[src/rtl/vedic_pkg.sv]
`default_nettype none
// ============================================================================
//  Module      : vedic_pkg
//  Description : Shared constants and helpers for the pipelined Vedic
//                multiplier. Supplies the supported operand width range,
//                a constant-foldable ceil(log2) function and an elaboration
//                guard macro that rejects unsupported WIDTH values.
//  Contents    : MIN_WIDTH, MAX_WIDTH, clog2(), `VEDIC_CHECK_WIDTH(W)
//  Revision    : 1.0 - initial release
// ============================================================================
package vedic_pkg;

  localparam int MIN_WIDTH = 8;
  localparam int MAX_WIDTH = 64;

  // ceil(log2(value)); bounded loop so it folds cleanly at elaboration.
  function automatic int clog2(input int value);
    int r;
    r = 0;
    for (int i = 0; i < 31; i++) begin
      if ((1 << i) < value) begin
        r = i + 1;
      end
    end
    return r;
  endfunction

endpackage

// A width is legal only if it is an exact power of two inside the supported
// range; anything else stops elaboration with a readable message.
`ifndef VEDIC_CHECK_WIDTH
`define VEDIC_CHECK_WIDTH(W) \
  if (((1 << vedic_pkg::clog2(W)) != (W)) || ((W) < vedic_pkg::MIN_WIDTH) || ((W) > vedic_pkg::MAX_WIDTH)) begin : g_bad_width \
    $error("vedic_mult_pipe: WIDTH must be a power of two between 8 and 64"); \
  end
`endif

`default_nettype wire

[src/rtl/vedic_core.sv]
`default_nettype none
// ============================================================================
//  Module      : vedic_core
//  Description : Combinational unsigned NxN Vedic (Urdhva-Tiryagbhyam)
//                multiplier. Recursively built from four N/2 cores whose
//                partial products are merged with adders; N = 2 is the
//                gate-level base case.
//  Ports       : i_a [N-1:0]   multiplicand
//                i_b [N-1:0]   multiplier
//                o_p [2N-1:0]  unsigned product
//  Revision    : 1.0 - initial release
// ============================================================================
module vedic_core
  import vedic_pkg::*;
#(
  parameter int N = 2
) (
  input  logic [N-1:0]   i_a,
  input  logic [N-1:0]   i_b,
  output logic [2*N-1:0] o_p
);

  if (N == 2) begin : g_base
    logic w_x0;
    logic w_x1;
    logic w_hh;
    logic w_c1;

    // Vertical and crosswise 1-bit products of the 2x2 base multiplier.
    assign w_x0 = i_a[1] & i_b[0];
    assign w_x1 = i_a[0] & i_b[1];
    assign w_hh = i_a[1] & i_b[1];
    assign w_c1 = w_x0 & w_x1;

    assign o_p[0] = i_a[0] & i_b[0];
    assign o_p[1] = w_x0 ^ w_x1;
    assign o_p[2] = w_hh ^ w_c1;
    assign o_p[3] = w_hh & w_c1;
  end else begin : g_rec
    localparam int HN = N / 2;

    logic [N-1:0]   w_ll;
    logic [N-1:0]   w_hl;
    logic [N-1:0]   w_lh;
    logic [N-1:0]   w_hh;
    logic [N:0]     w_cross;

    vedic_core #(.N(HN)) u_ll (.i_a(i_a[HN-1:0]), .i_b(i_b[HN-1:0]), .o_p(w_ll));
    vedic_core #(.N(HN)) u_hl (.i_a(i_a[N-1:HN]), .i_b(i_b[HN-1:0]), .o_p(w_hl));
    vedic_core #(.N(HN)) u_lh (.i_a(i_a[HN-1:0]), .i_b(i_b[N-1:HN]), .o_p(w_lh));
    vedic_core #(.N(HN)) u_hh (.i_a(i_a[N-1:HN]), .i_b(i_b[N-1:HN]), .o_p(w_hh));

    // Cross terms get one extra bit so their carry survives the shift.
    assign w_cross = {1'b0, w_hl} + {1'b0, w_lh};

    assign o_p = {{N{1'b0}}, w_ll}
               + ({{(N-1){1'b0}}, w_cross} << HN)
               + {w_hh, {N{1'b0}}};
  end

endmodule

`default_nettype wire

[src/rtl/vedic_mult_pipe.sv]
`default_nettype none
// ============================================================================
//  Module      : vedic_mult_pipe
//  Description : Three-stage pipelined WIDTH x WIDTH multiplier with
//                valid/ready handshake, per-transaction signed/unsigned
//                mode and a tag passthrough. The whole pipe advances as a
//                unit whenever the output is empty or being drained.
//                  S1: sign strip -> magnitudes, sign of result, tag
//                  S2: four (WIDTH/2)^2 Vedic partial products
//                  S3: partial-product merge and sign restore
//  Ports       : clk, rst_n             clock, async active-low reset
//                in_valid/in_ready      operand handshake
//                in_a, in_b, in_signed  operands and mode
//                in_tag                 sideband tag
//                out_valid/out_ready    product handshake
//                out_p, out_tag         product and its tag
//                out_busy               any stage holds a valid entry
//  Revision    : 1.0 - initial release
// ============================================================================
module vedic_mult_pipe
  import vedic_pkg::*;
#(
  parameter int WIDTH = 16,
  parameter int TAG_W = 4
) (
  input  logic                 clk,
  input  logic                 rst_n,
  input  logic                 in_valid,
  output logic                 in_ready,
  input  logic [WIDTH-1:0]     in_a,
  input  logic [WIDTH-1:0]     in_b,
  input  logic                 in_signed,
  input  logic [TAG_W-1:0]     in_tag,
  output logic                 out_valid,
  input  logic                 out_ready,
  output logic [2*WIDTH-1:0]   out_p,
  output logic [TAG_W-1:0]     out_tag,
  output logic                 out_busy
);

  localparam int H  = WIDTH / 2;
  localparam int PW = 2 * WIDTH;

  `VEDIC_CHECK_WIDTH(WIDTH)

  // --------------------------------------------------------------------------
  // Flow control: a single advance enable for every stage.
  // --------------------------------------------------------------------------
  logic w_adv;
  logic w_accept;

  logic r_v1;
  logic r_v2;
  logic r_v3;

  assign w_adv    = !r_v3 | out_ready;
  assign w_accept = in_valid & w_adv;
  assign in_ready = w_adv;

  // --------------------------------------------------------------------------
  // Stage 1: magnitudes and result sign.
  // --------------------------------------------------------------------------
  logic             w_sign_a;
  logic             w_sign_b;
  logic [WIDTH-1:0] w_mag_a;
  logic [WIDTH-1:0] w_mag_b;

  logic [WIDTH-1:0] r_mag_a;
  logic [WIDTH-1:0] r_mag_b;
  logic             r_neg1;
  logic [TAG_W-1:0] r_tag1;

  assign w_sign_a = in_signed & in_a[WIDTH-1];
  assign w_sign_b = in_signed & in_b[WIDTH-1];
  // The most negative value negates to itself, which is exactly its
  // unsigned magnitude, so WIDTH bits are sufficient.
  assign w_mag_a  = w_sign_a ? -in_a : in_a;
  assign w_mag_b  = w_sign_b ? -in_b : in_b;

  always_ff @(posedge clk or negedge rst_n) begin
    if (!rst_n) begin
      r_v1    <= 1'b0;
      r_mag_a <= '0;
      r_mag_b <= '0;
      r_neg1  <= 1'b0;
      r_tag1  <= '0;
    end else if (w_adv) begin
      r_v1 <= w_accept;
      if (w_accept) begin
        r_mag_a <= w_mag_a;
        r_mag_b <= w_mag_b;
        r_neg1  <= w_sign_a ^ w_sign_b;
        r_tag1  <= in_tag;
      end
    end
  end

  // --------------------------------------------------------------------------
  // Stage 2: four half-width partial products.
  // --------------------------------------------------------------------------
  logic [WIDTH-1:0] w_ll;
  logic [WIDTH-1:0] w_hl;
  logic [WIDTH-1:0] w_lh;
  logic [WIDTH-1:0] w_hh;

  logic [WIDTH-1:0] r_ll;
  logic [WIDTH-1:0] r_hl;
  logic [WIDTH-1:0] r_lh;
  logic [WIDTH-1:0] r_hh;
  logic             r_neg2;
  logic [TAG_W-1:0] r_tag2;

  vedic_core #(.N(H)) u_core_ll (.i_a(r_mag_a[H-1:0]),     .i_b(r_mag_b[H-1:0]),     .o_p(w_ll));
  vedic_core #(.N(H)) u_core_hl (.i_a(r_mag_a[WIDTH-1:H]), .i_b(r_mag_b[H-1:0]),     .o_p(w_hl));
  vedic_core #(.N(H)) u_core_lh (.i_a(r_mag_a[H-1:0]),     .i_b(r_mag_b[WIDTH-1:H]), .o_p(w_lh));
  vedic_core #(.N(H)) u_core_hh (.i_a(r_mag_a[WIDTH-1:H]), .i_b(r_mag_b[WIDTH-1:H]), .o_p(w_hh));

  always_ff @(posedge clk or negedge rst_n) begin
    if (!rst_n) begin
      r_v2   <= 1'b0;
      r_ll   <= '0;
      r_hl   <= '0;
      r_lh   <= '0;
      r_hh   <= '0;
      r_neg2 <= 1'b0;
      r_tag2 <= '0;
    end else if (w_adv) begin
      r_v2 <= r_v1;
      if (r_v1) begin
        r_ll   <= w_ll;
        r_hl   <= w_hl;
        r_lh   <= w_lh;
        r_hh   <= w_hh;
        r_neg2 <= r_neg1;
        r_tag2 <= r_tag1;
      end
    end
  end

  // --------------------------------------------------------------------------
  // Stage 3: merge and restore sign.
  // --------------------------------------------------------------------------
  logic [WIDTH:0]   w_cross;
  logic [PW-1:0]    w_mag;
  logic [PW-1:0]    w_prod;

  logic [PW-1:0]    r_p;
  logic [TAG_W-1:0] r_tag3;

  assign w_cross = {1'b0, r_hl} + {1'b0, r_lh};
  assign w_mag   = {{WIDTH{1'b0}}, r_ll}
                 + ({{(WIDTH-1){1'b0}}, w_cross} << H)
                 + {r_hh, {WIDTH{1'b0}}};
  // Negating a zero magnitude wraps back to zero, so a zero operand with a
  // set sign still yields 0.
  assign w_prod  = r_neg2 ? -w_mag : w_mag;

  always_ff @(posedge clk or negedge rst_n) begin
    if (!rst_n) begin
      r_v3   <= 1'b0;
      r_p    <= '0;
      r_tag3 <= '0;
    end else if (w_adv) begin
      r_v3 <= r_v2;
      if (r_v2) begin
        r_p    <= w_prod;
        r_tag3 <= r_tag2;
      end
    end
  end

  assign out_valid = r_v3;
  assign out_p     = r_p;
  assign out_tag   = r_tag3;
  assign out_busy  = r_v1 | r_v2 | r_v3;

endmodule

`default_nettype wire

[config.mk]
export PLATFORM = ihp-sg13g2
export DESIGN_NAME = vedic_mult_pipe
export DESIGN_NICKNAME = d
export VERILOG_FILES = /design/src/rtl/vedic_pkg.sv /design/src/rtl/vedic_core.sv /design/src/rtl/vedic_mult_pipe.sv
export SDC_FILE = /design/constraint.sdc
export NUM_CORES = 1
export LEC_CHECK = 0
export BUFFER_PORTS_ARGS = -buffer_cell sg13g2_buf_1
export CAP_MARGIN = 20
export CORE_UTILIZATION = 50
export DETAILED_ROUTE_END_ITERATION = 10
export GPL_TIMING_DRIVEN = 0
export HOLD_SLACK_MARGIN = 0.02
export PLACE_DENSITY = 0.71
export SYNTH_ARGS = -nofsm -noshare
export SYNTH_HDL_FRONTEND = slang
export SYNTH_HIERARCHICAL = 1
export SYNTH_SLANG_ARGS = --single-unit
[constraint.sdc]
create_clock -name clk -period 3.4 [get_ports clk]
set_input_delay 0.51 -clock clk [delete_from_list [all_inputs] [get_ports clk]]
set_output_delay 0.51 -clock clk [all_outputs]
set_load 0.01 [all_outputs]
==> results.json, run 1 <==
{
  "outcome": "complete, but fails checks",
  "violations": "max-fanout violations, negative setup slack",
  "fmax_mhz": 274.4,
  "ant_nets": 0,
  "nets": 4062,
  "diodes": 0,
  "grt_max_degree": 17,
  "dp.cells": 3521,
  "rows": 74,
  "crit_type": "reg -> reg",
  "drv_fanout": 1,
  "cp-startpoint": "r_mag_b[2]",
  "clkTransAtPathRegs_ns": 0.02,
  "drt_wl_total_um": 105500,
  "place_congestion": 0.5130,
  "cts_buffers": 49,
  "cpMaxStageDelayCell": "nor4_2",
  "vias_per_cell": 6.629,
  "hold_ws_ns": 0.2774,
  "yosys.area.top_type": "dfrbpq_1",
  "final_hold_viol_count": 0,
  "die_w_um": 316.7,
  "crit_path_end_kind": "register",
  "fin_tns_setup_ns": -3.183,
  "die-area_um2": 100300,
  "fin_crit_sh": 1.072,
  "hold_path_class": "reg -> reg",
  "synth_most_common_cell": "nand2_1",
  "ys.flop_type": "dfrbpq_1",
  "htreeDepth": 5,
  "grt_use_total": 0.1272,
  "fin_crit_ns": 3.644,
  "cts_tree": "built",
  "numPortBuffers": 78,
  "ys_warn_count": 87,
  "yosys-top-cells-count": "nand2_1 (381), xnor2_1 (364), o21ai_1 (314)",
  "cp-start-kind": "register",
  "regArea_um2": 7165,
  "ctsLongestPathBuffers": 3,
  "multi_input_area_um2": 30870,
  "dpl.hpwl_um": 74430,
  "vias": 26741,
  "synth_top_area_share": 0.1791,
  "ys_seq_elements": 145,
  "syn2layout_area_growth_pct": 26.23,
  "cap_violations": 0,
  "setup_viol": 24,
  "taps": 0,
  "netlist_area_um2": 39670,
  "maxSlewHeadroom": 0.8296,
  "rsz0062_at_grt": "yes",
  "critical_path_arrival_ns": 3.81,
  "worst_slew_pin_slew_ns": 0.4273,
  "syn_avg_cell_area_um2": 12.27,
  "initial_core_util": 0.5042,
  "slew_viol_final": 0,
  "die_y_um": 316.7,
  "clock_sinks": 145,
  "clock_latency_ns": 0.30,
  "min-delay-start": "out_p[4]",
  "yosysUniqueCellTypes": 34,
  "crit_path_max_incr_delay_ns": 0.23,
  "synth_seq_area_share": 0.1791,
  "critical_path_required_ns": 3.57,
  "cp_max_fo": 6,
  "fin_cells": 4034,
  "ioPinCount": 80,
  "syn-num-nets": 3273,
  "final_area_um2": 50080,
  "antenna_found_initial": 0,
  "fin_ws_ns": -0.2441,
  "core_area_um2": 78680,
  "synthCells": 3232,
  "drc": 0,
  "avgRoutedWirePerCell_um": 26.14,
  "grt.overflow.total": 0,
  "skew_ns": 0.02080,
  "grt_pass1_vias": 23717,
  "synthTopCellsByArea": "dfrbpq_1 (18%), xnor2_1 (13%), o21ai_1 (7.2%)",
  "drive_gt1_frac": 0.1438,
  "drt_iter0_drc": 2302,
  "r2r_start": "r_mag_b[2]",
  "grt_pass1_wl_um": 155100,
  "clock-root-buffer": "buf_16",
  "dr.pass1.iters": 8,
  "fillCellCount": 3962,
  "placed_cell_area_um2": 41770
}
## sequential cells by signal, summed over array words and instances, names as in the netlist
register / flops
out_p: 32
out_tag: 4
out_valid: 1
r_hh: 16
r_hl: 16
r_lh: 16
r_ll: 16
r_mag_a: 16
r_mag_b: 16
r_neg1: 1
r_neg2: 1
r_tag1: 4
r_tag2: 4
r_v1: 1
r_v2: 1
## worst paths after layout
| path | to | cells after the start | slack [ns] |
|---|---|---|---|
| worst min register to register | out_p[4] | 2 | 0.28 |
| worst max-delay path | r_hl[15] | 27 | -0.24 |
| min in group asynchronous | r_lh[12] | 2 | 0.84 |
| worst max register to register | r_hl[15] | 27 | -0.24 |
| worst min-delay path | out_p[4] | 2 | 0.28 |
| max in group asynchronous | out_p[10] | 5 | 1.89 |
## repair_timing
| item | in CTS | in global routing |
|---|---|---|
| pin swaps | 159 | 255 |
| resized for setup | 309 | 229 |
| setup buffers | 279 | 211 |
| setup endpoints to repair | 38 | 37 |
| hold buffers | 0 | 0 |
## metal layers
metal,wire length [µm],vias up,part of all wire,GRT usage
Metal1,-,12898,-,-
Metal4,9650,33,0.092,0.01019
Metal2,51830,12245,0.49,0.3155
Metal3,43700,1565,0.41,0.1942
Metal5,280,-,0.0027,0.0009352
## cell usage in the layout (no fill, tap or decap), types with 59 or more instances in the layout
| cell type | instances |
|---|---|
| buf_1 | 614 |
| xnor2_1 | 364 |
| nand2_1 | 359 |
| o21ai_1 | 314 |
| nor2_1 | 210 |
| nand3_1 | 187 |
| a21oi_1 | 165 |
| xor2_1 | 145 |
| mux2_1 | 120 |
| nand2b_1 | 117 |
| buf_8 | 114 |
| dfrbpq_1 | 111 |
| inv_1 | 110 |
| buf_2 | 99 |
| and2_2 | 85 |
| nor3_1 | 77 |
| a221oi_1 | 77 |
| and3_1 | 73 |
| and2_1 | 66 |
| buf_16 | 61 |
| or2_1 | 59 |
## logic make-up (layout without fill, tap and decap cells)
group,after synthesis,in the layout,share of synthesized area
XOR/XNOR,509,509,0.1862
flip-flops,145,145,0.1791
buffers and inverters,241,1043,0.05777
AND/OR/NAND/NOR,1534,1534,0.3486
multiplexers,120,120,0.05488
AO/OA/AOI/OAI,683,683,0.1734
## metrics by stage
| stage | utilization | worst slack, ns |
|---|---|---|
| global placement | 0.5114 | -0.8787 |
| detailed placement | 0.5309 | -1.161 |
| global route | 0.6365 | -0.5001 |
| finish | 0.6365 | -0.2441 |
| CTS | 0.6023 | -0.005456 |
| floorplan | - | 0.1788 |
## worst max-delay path, delay by kind of cell, from the launching register on
| kind | cells | cell delay (ns) |
|---|---|---|
| and+or+nand+nor | 9 | 1.23 |
| xor gates and xnor gates | 1 | 0.19 |
| AOI/OAI and AO/OA | 8 | 1.01 |
| DFF | 1 | 0.20 |
| muxes | 1 | 0.14 |
| buffers and inverters | 8 | 0.77 |
## cell type report
type / instances / area share
timing repair buffer: 741 / 0.1489
buffer: 140 / 0.03478
sequential: 145 / 0.1431
clock buffer: 49 / 0.04438
multi-input combinational: 2846 / 0.6165
inverter: 98 / 0.01076
clock inverter: 15 / 0.001630
Power of run 1 is not shown: default switching activity piles up to over one toggle a cycle in this logic, so the estimate is an artifact.
==> run 2: changes to the inputs <==
- PLACE_DENSITY: 0.71 -> not set
- PLACE_DENSITY_LB_ADDON: not set -> 0.12
==> results.json, run 2 (synthesis gave the netlist of run 1 again) <==
{
  "outcome": "complete, but fails checks",
  "violations": "max-fanout violations, negative setup slack",
  "final_hold_viol_count": 0,
  "rrSetupSlack_ns": -0.17,
  "clock_latency_ns": 0.29,
  "skew_ns": 0.009873,
  "dp.cells": 3522,
  "critical_path_arrival_ns": 3.74,
  "slew_viol_final": 0,
  "clock-root-buffer": "buf_16",
  "fin_crit_ns": 3.568,
  "route.metal3.wl_um": 44480,
  "hold_path_class": "reg -> reg",
  "ant_nets": 0,
  "cts_hold_buf": 0,
  "fin_cells": 4027,
  "core_area_um2": 78680,
  "cap_violations": 0,
  "crit_path_end_kind": "register",
  "avgRoutedWirePerCell_um": 25.58,
  "vias_per_cell": 6.468,
  "cts_buffers": 49,
  "drive_gt1_frac": 0.1428,
  "multi_input_area_um2": 30880,
  "die_y_um": 316.7,
  "fin_ws_ns": -0.1677,
  "drv_fanout": 1,
  "layout_common_cells": "buf_1 (613), xnor2_1 (364), nand2_1 (357)",
  "grt_pass1_vias": 23630,
  "syn2layout_area_growth_pct": 26.32,
  "nets": 4055,
  "rows": 74,
  "dpl.hpwl_um": 74970,
  "fmax_mhz": 280.3,
  "metal2_length_um": 51120,
  "fillCellCount": 4140,
  "grt_pass1_wl_um": 154000,
  "taps": 0,
  "cp_max_fo": 8,
  "diodes": 0,
  "regArea_um2": 7171,
  "drt_iter0_drc": 1798,
  "dr.pass1.iters": 5,
  "antenna_found_initial": 0,
  "critical_path_required_ns": 3.57,
  "cp-start-kind": "register",
  "setup_viol": 22,
  "clkTransAtPathRegs_ns": 0.02,
  "fin_crit_sh": 1.049,
  "grt_max_degree": 17,
  "final_common_cell": "buf_1",
  "initial_core_util": 0.5042,
  "ioPinCount": 80,
  "htreeDepth": 5,
  "numPortBuffers": 78,
  "metal4WireLength_um": 7321,
  "maxSlewHeadroom": 0.8425,
  "grt.overflow.total": 0,
  "largest_reg_flops": 32,
  "rsz0062_at_grt": "yes",
  "ctsLongestPathBuffers": 3,
  "drc": 0,
  "grt_use_total": 0.1263,
  "place_congestion": 0.5040,
  "die-area_um2": 100300,
  "crit_type": "reg -> reg",
  "vias": 26048,
  "clock_sinks": 145,
  "die_w_um": 316.7,
  "drt_wl_total_um": 103000,
  "worst_slew_pin_slew_ns": 0.3949,
  "cts_tree": "built"
}
run 2: stage by stage:
step | util | instance area [µm²] | setup TNS (ns) | worst slack (ns) | hold WS, ns
CTS | 0.6048 | 47580 | -0.002181 | -0.002181 | 0.2840
detailed placement | 0.5310 | 41780 | -28.44 | -1.237 | 0.2770
global route | 0.6369 | 50110 | -8.355 | -0.3987 | 0.2915
finish | 0.6369 | 50110 | -1.700 | -0.1677 | 0.2790
floorplan | - | 39670 | 0 | 0.1788 | 0.2821
global placement | 0.5114 | 40240 | -136.38 | -0.9965 | 0.2722
run 2: path summary, 6_finish.rpt:
path,startpoint,to,depth (start not counted)
min,out_p[29],out_p[29],2
min reg2reg,out_p[29],out_p[29],2
min in group asynchronous,rst_n,out_p[5],3
max,r_mag_a[2],r_lh[15],25
max reg2reg,r_mag_a[2],r_lh[15],25
max in group asynchronous,rst_n,out_p[31],6
run 2: timing repair:
action / CTS / global route
gates resized for setup: 323 / 212
setup endpoints to repair: 38 / 35
setup buffers: 285 / 194
pin swaps: 182 / 240
run 2: layout make-up:
type	count	share of cell area
Multi-Input combinational cell	2846	0.6162
Clock buffer	49	0.04435
Clock inverter	15	0.001629
Inverter	98	0.01068
Sequential cell	145	0.1431
Buffer	139	0.03411
Timing Repair Buffer	735	0.1500
run 2: per-layer routing:
layer	global-route usage	vias to the layer above	part of all wire
Metal5	0	-	0.00065
Metal4	0.007799	15	0.071
Metal3	0.2001	1182	0.43
Metal2	0.3075	11940	0.50
Metal1	-	12911	-
run 2: worst max-delay path: stages (launching register included):
cell	delay, ns
dfrbpq_2	0.25
buf_8	0.12
and2_2	0.13
buf_8	0.08
buf_8	0.07
nand3_1	0.08
buf_4	0.10
a221oi_1	0.22
o21ai_1	0.17
and2_2	0.16
xnor2_1	0.11
xnor2_1	0.18
o21ai_1	0.09
o21ai_1	0.13
nand2_1	0.08
o21ai_1	0.16
a21o_1	0.16
a221oi_1	0.09
buf_2	0.13
o21ai_1	0.13
buf_1	0.12
a21oi_1	0.06
nor4_2	0.21
nand3_1	0.13
xnor2_1	0.16
mux2_1	0.13
Power of run 2 is left out for the same reason.
==> run 3: changes to the inputs <==
- CORE_UTILIZATION: 50 -> 55
==> results.json, run 3 (synthesis gave the netlist of run 1 again) <==
{
  "outcome": "complete, but fails checks",
  "violations": "max-fanout violations, negative setup slack",
  "clock_sinks": 145,
  "cpMaxStageDelayCell": "or4_1",
  "fin_cells": 4083,
  "dp.cells": 3524,
  "grt.overflow.total": 0,
  "multi_input_area_um2": 30940,
  "metal2_length_um": 50560,
  "worst_slew_pin_slew_ns": 0.4013,
  "crit_path_max_incr_delay_ns": 0.24,
  "dr.pass1.iters": 7,
  "cts_buffers": 49,
  "rrSetupSlack_ns": -0.19,
  "fin_ws_ns": -0.1868,
  "vias": 26704,
  "regArea_um2": 7171,
  "cts_tree": "built",
  "syn2layout_area_growth_pct": 25.65,
  "clock_latency_ns": 0.38,
  "place_congestion": 0.5171,
  "drive_gt1_frac": 0.1423,
  "maxSlewHeadroom": 0.8399,
  "reg2regPathDepth": 32,
  "crit_top_cell": "buf_1",
  "htreeDepth": 5,
  "grt_use_total": 0.1349,
  "route.metal3.wl_um": 43940,
  "drc": 0,
  "antenna_found_initial": 0,
  "fin_crit_ns": 3.587,
  "grt_pass1_wl_um": 153600,
  "die_w_um": 303.6,
  "crit_type": "reg -> reg",
  "fin_crit_sh": 1.055,
  "setup_viol": 20,
  "clkTransAtPathRegs_ns": 0.03,
  "taps": 0,
  "die-area_um2": 92150,
  "cp_max_fo": 8,
  "vias_per_cell": 6.540,
  "cts_hold_buf": 0,
  "clock-root-buffer": "buf_8",
  "ioPinCount": 80,
  "crit_path_end_kind": "register",
  "fillCellCount": 3440,
  "critical_path_required_ns": 3.66,
  "ctsLongestPathBuffers": 3,
  "fmax_mhz": 278.8,
  "numPortBuffers": 78,
  "rows": 70,
  "fin_tns_setup_ns": -2.025,
  "die_y_um": 303.6,
  "drv_fanout": 1,
  "holdPathStages": 2,
  "largest_reg_flops": 32,
  "grt_max_degree": 17,
  "final_common_cell": "buf_1",
  "diodes": 0,
  "core_area_um2": 70870,
  "dpl.hpwl_um": 74450,
  "critical_path_arrival_ns": 3.85,
  "layout_common_cells": "buf_1 (673), xnor2_1 (364), nand2_1 (355)",
  "cap_violations": 0,
  "metal4WireLength_um": 9732,
  "nets": 4111,
  "grt_pass1_vias": 23728,
  "avgRoutedWirePerCell_um": 25.61,
  "ant_nets": 0,
  "initial_core_util": 0.5598,
  "hold_path_class": "reg -> reg",
  "final_hold_viol_count": 0,
  "cp-start-kind": "register",
  "slew_viol_final": 0,
  "drt_wl_total_um": 104600,
  "rsz0062_at_grt": "yes",
  "drt_iter0_drc": 2135,
  "skew_ns": 0.01261
}
run 3: worst max-delay path, delay by kind of cell (launching register included):
kind	cells	cell delay, ns
flip-flops	1	0.22
multiplexers	1	0.12
AO/OA/AOI/OAI	5	0.69
AND/OR/NAND/NOR	6	0.74
buffers and inverters	17	1.29
XOR/XNOR	3	0.39
run 3: worst paths after layout:
check,from,to
setup reg to reg,r_mag_b[9],r_hh[13]
min in group asynchronous,rst_n,r_ll[14]
hold reg to reg,out_p[5],out_p[5]
setup / recovery,r_mag_b[9],r_hh[13]
max in group asynchronous,rst_n,out_tag[3]
hold / removal,out_p[5],out_p[5]
run 3: per-layer routing:
metal / share of wire / global-route usage
Metal3: 0.42 / 0.2094
Metal4: 0.093 / 0.01187
Metal5: 0.0032 / 0
Metal2: 0.48 / 0.3318
run 3: area by class of cell:
| class | instances | share of cell area |
|---|---|---|
| inverters | 98 | 0.01074 |
| plain buffers | 134 | 0.03338 |
| flip-flops and latches | 145 | 0.1439 |
| repair buffers | 796 | 0.1595 |
| clock buffers | 49 | 0.03018 |
| multi-input cells | 2846 | 0.6207 |
| clock inverters | 15 | 0.001638 |
run 3: what timing repair did:
action	in CTS	in global routing
setup buffers	313	223
pin swaps	170	251
endpoints found under the setup margin	39	37
hold endpoints to repair	0	0
resized for setup	306	239
run 3: through the flow:
| stage | hold WS (ns) | util | cell area [µm²] | setup slack [ns] |
|---|---|---|---|---|
| detailed placement | 0.2745 | 0.5897 | 41790 | -1.362 |
| global route | 0.2806 | 0.7034 | 49850 | -0.4190 |
| global placement | 0.2724 | 0.5678 | 40240 | -0.8523 |
| floorplan | 0.2821 | - | 39670 | 0.1788 |
| CTS | 0.2704 | 0.6626 | 46960 | 0.0002720 |
| finish | 0.2819 | 0.7034 | 49850 | -0.1868 |
Power of run 3 is left out for the same reason.
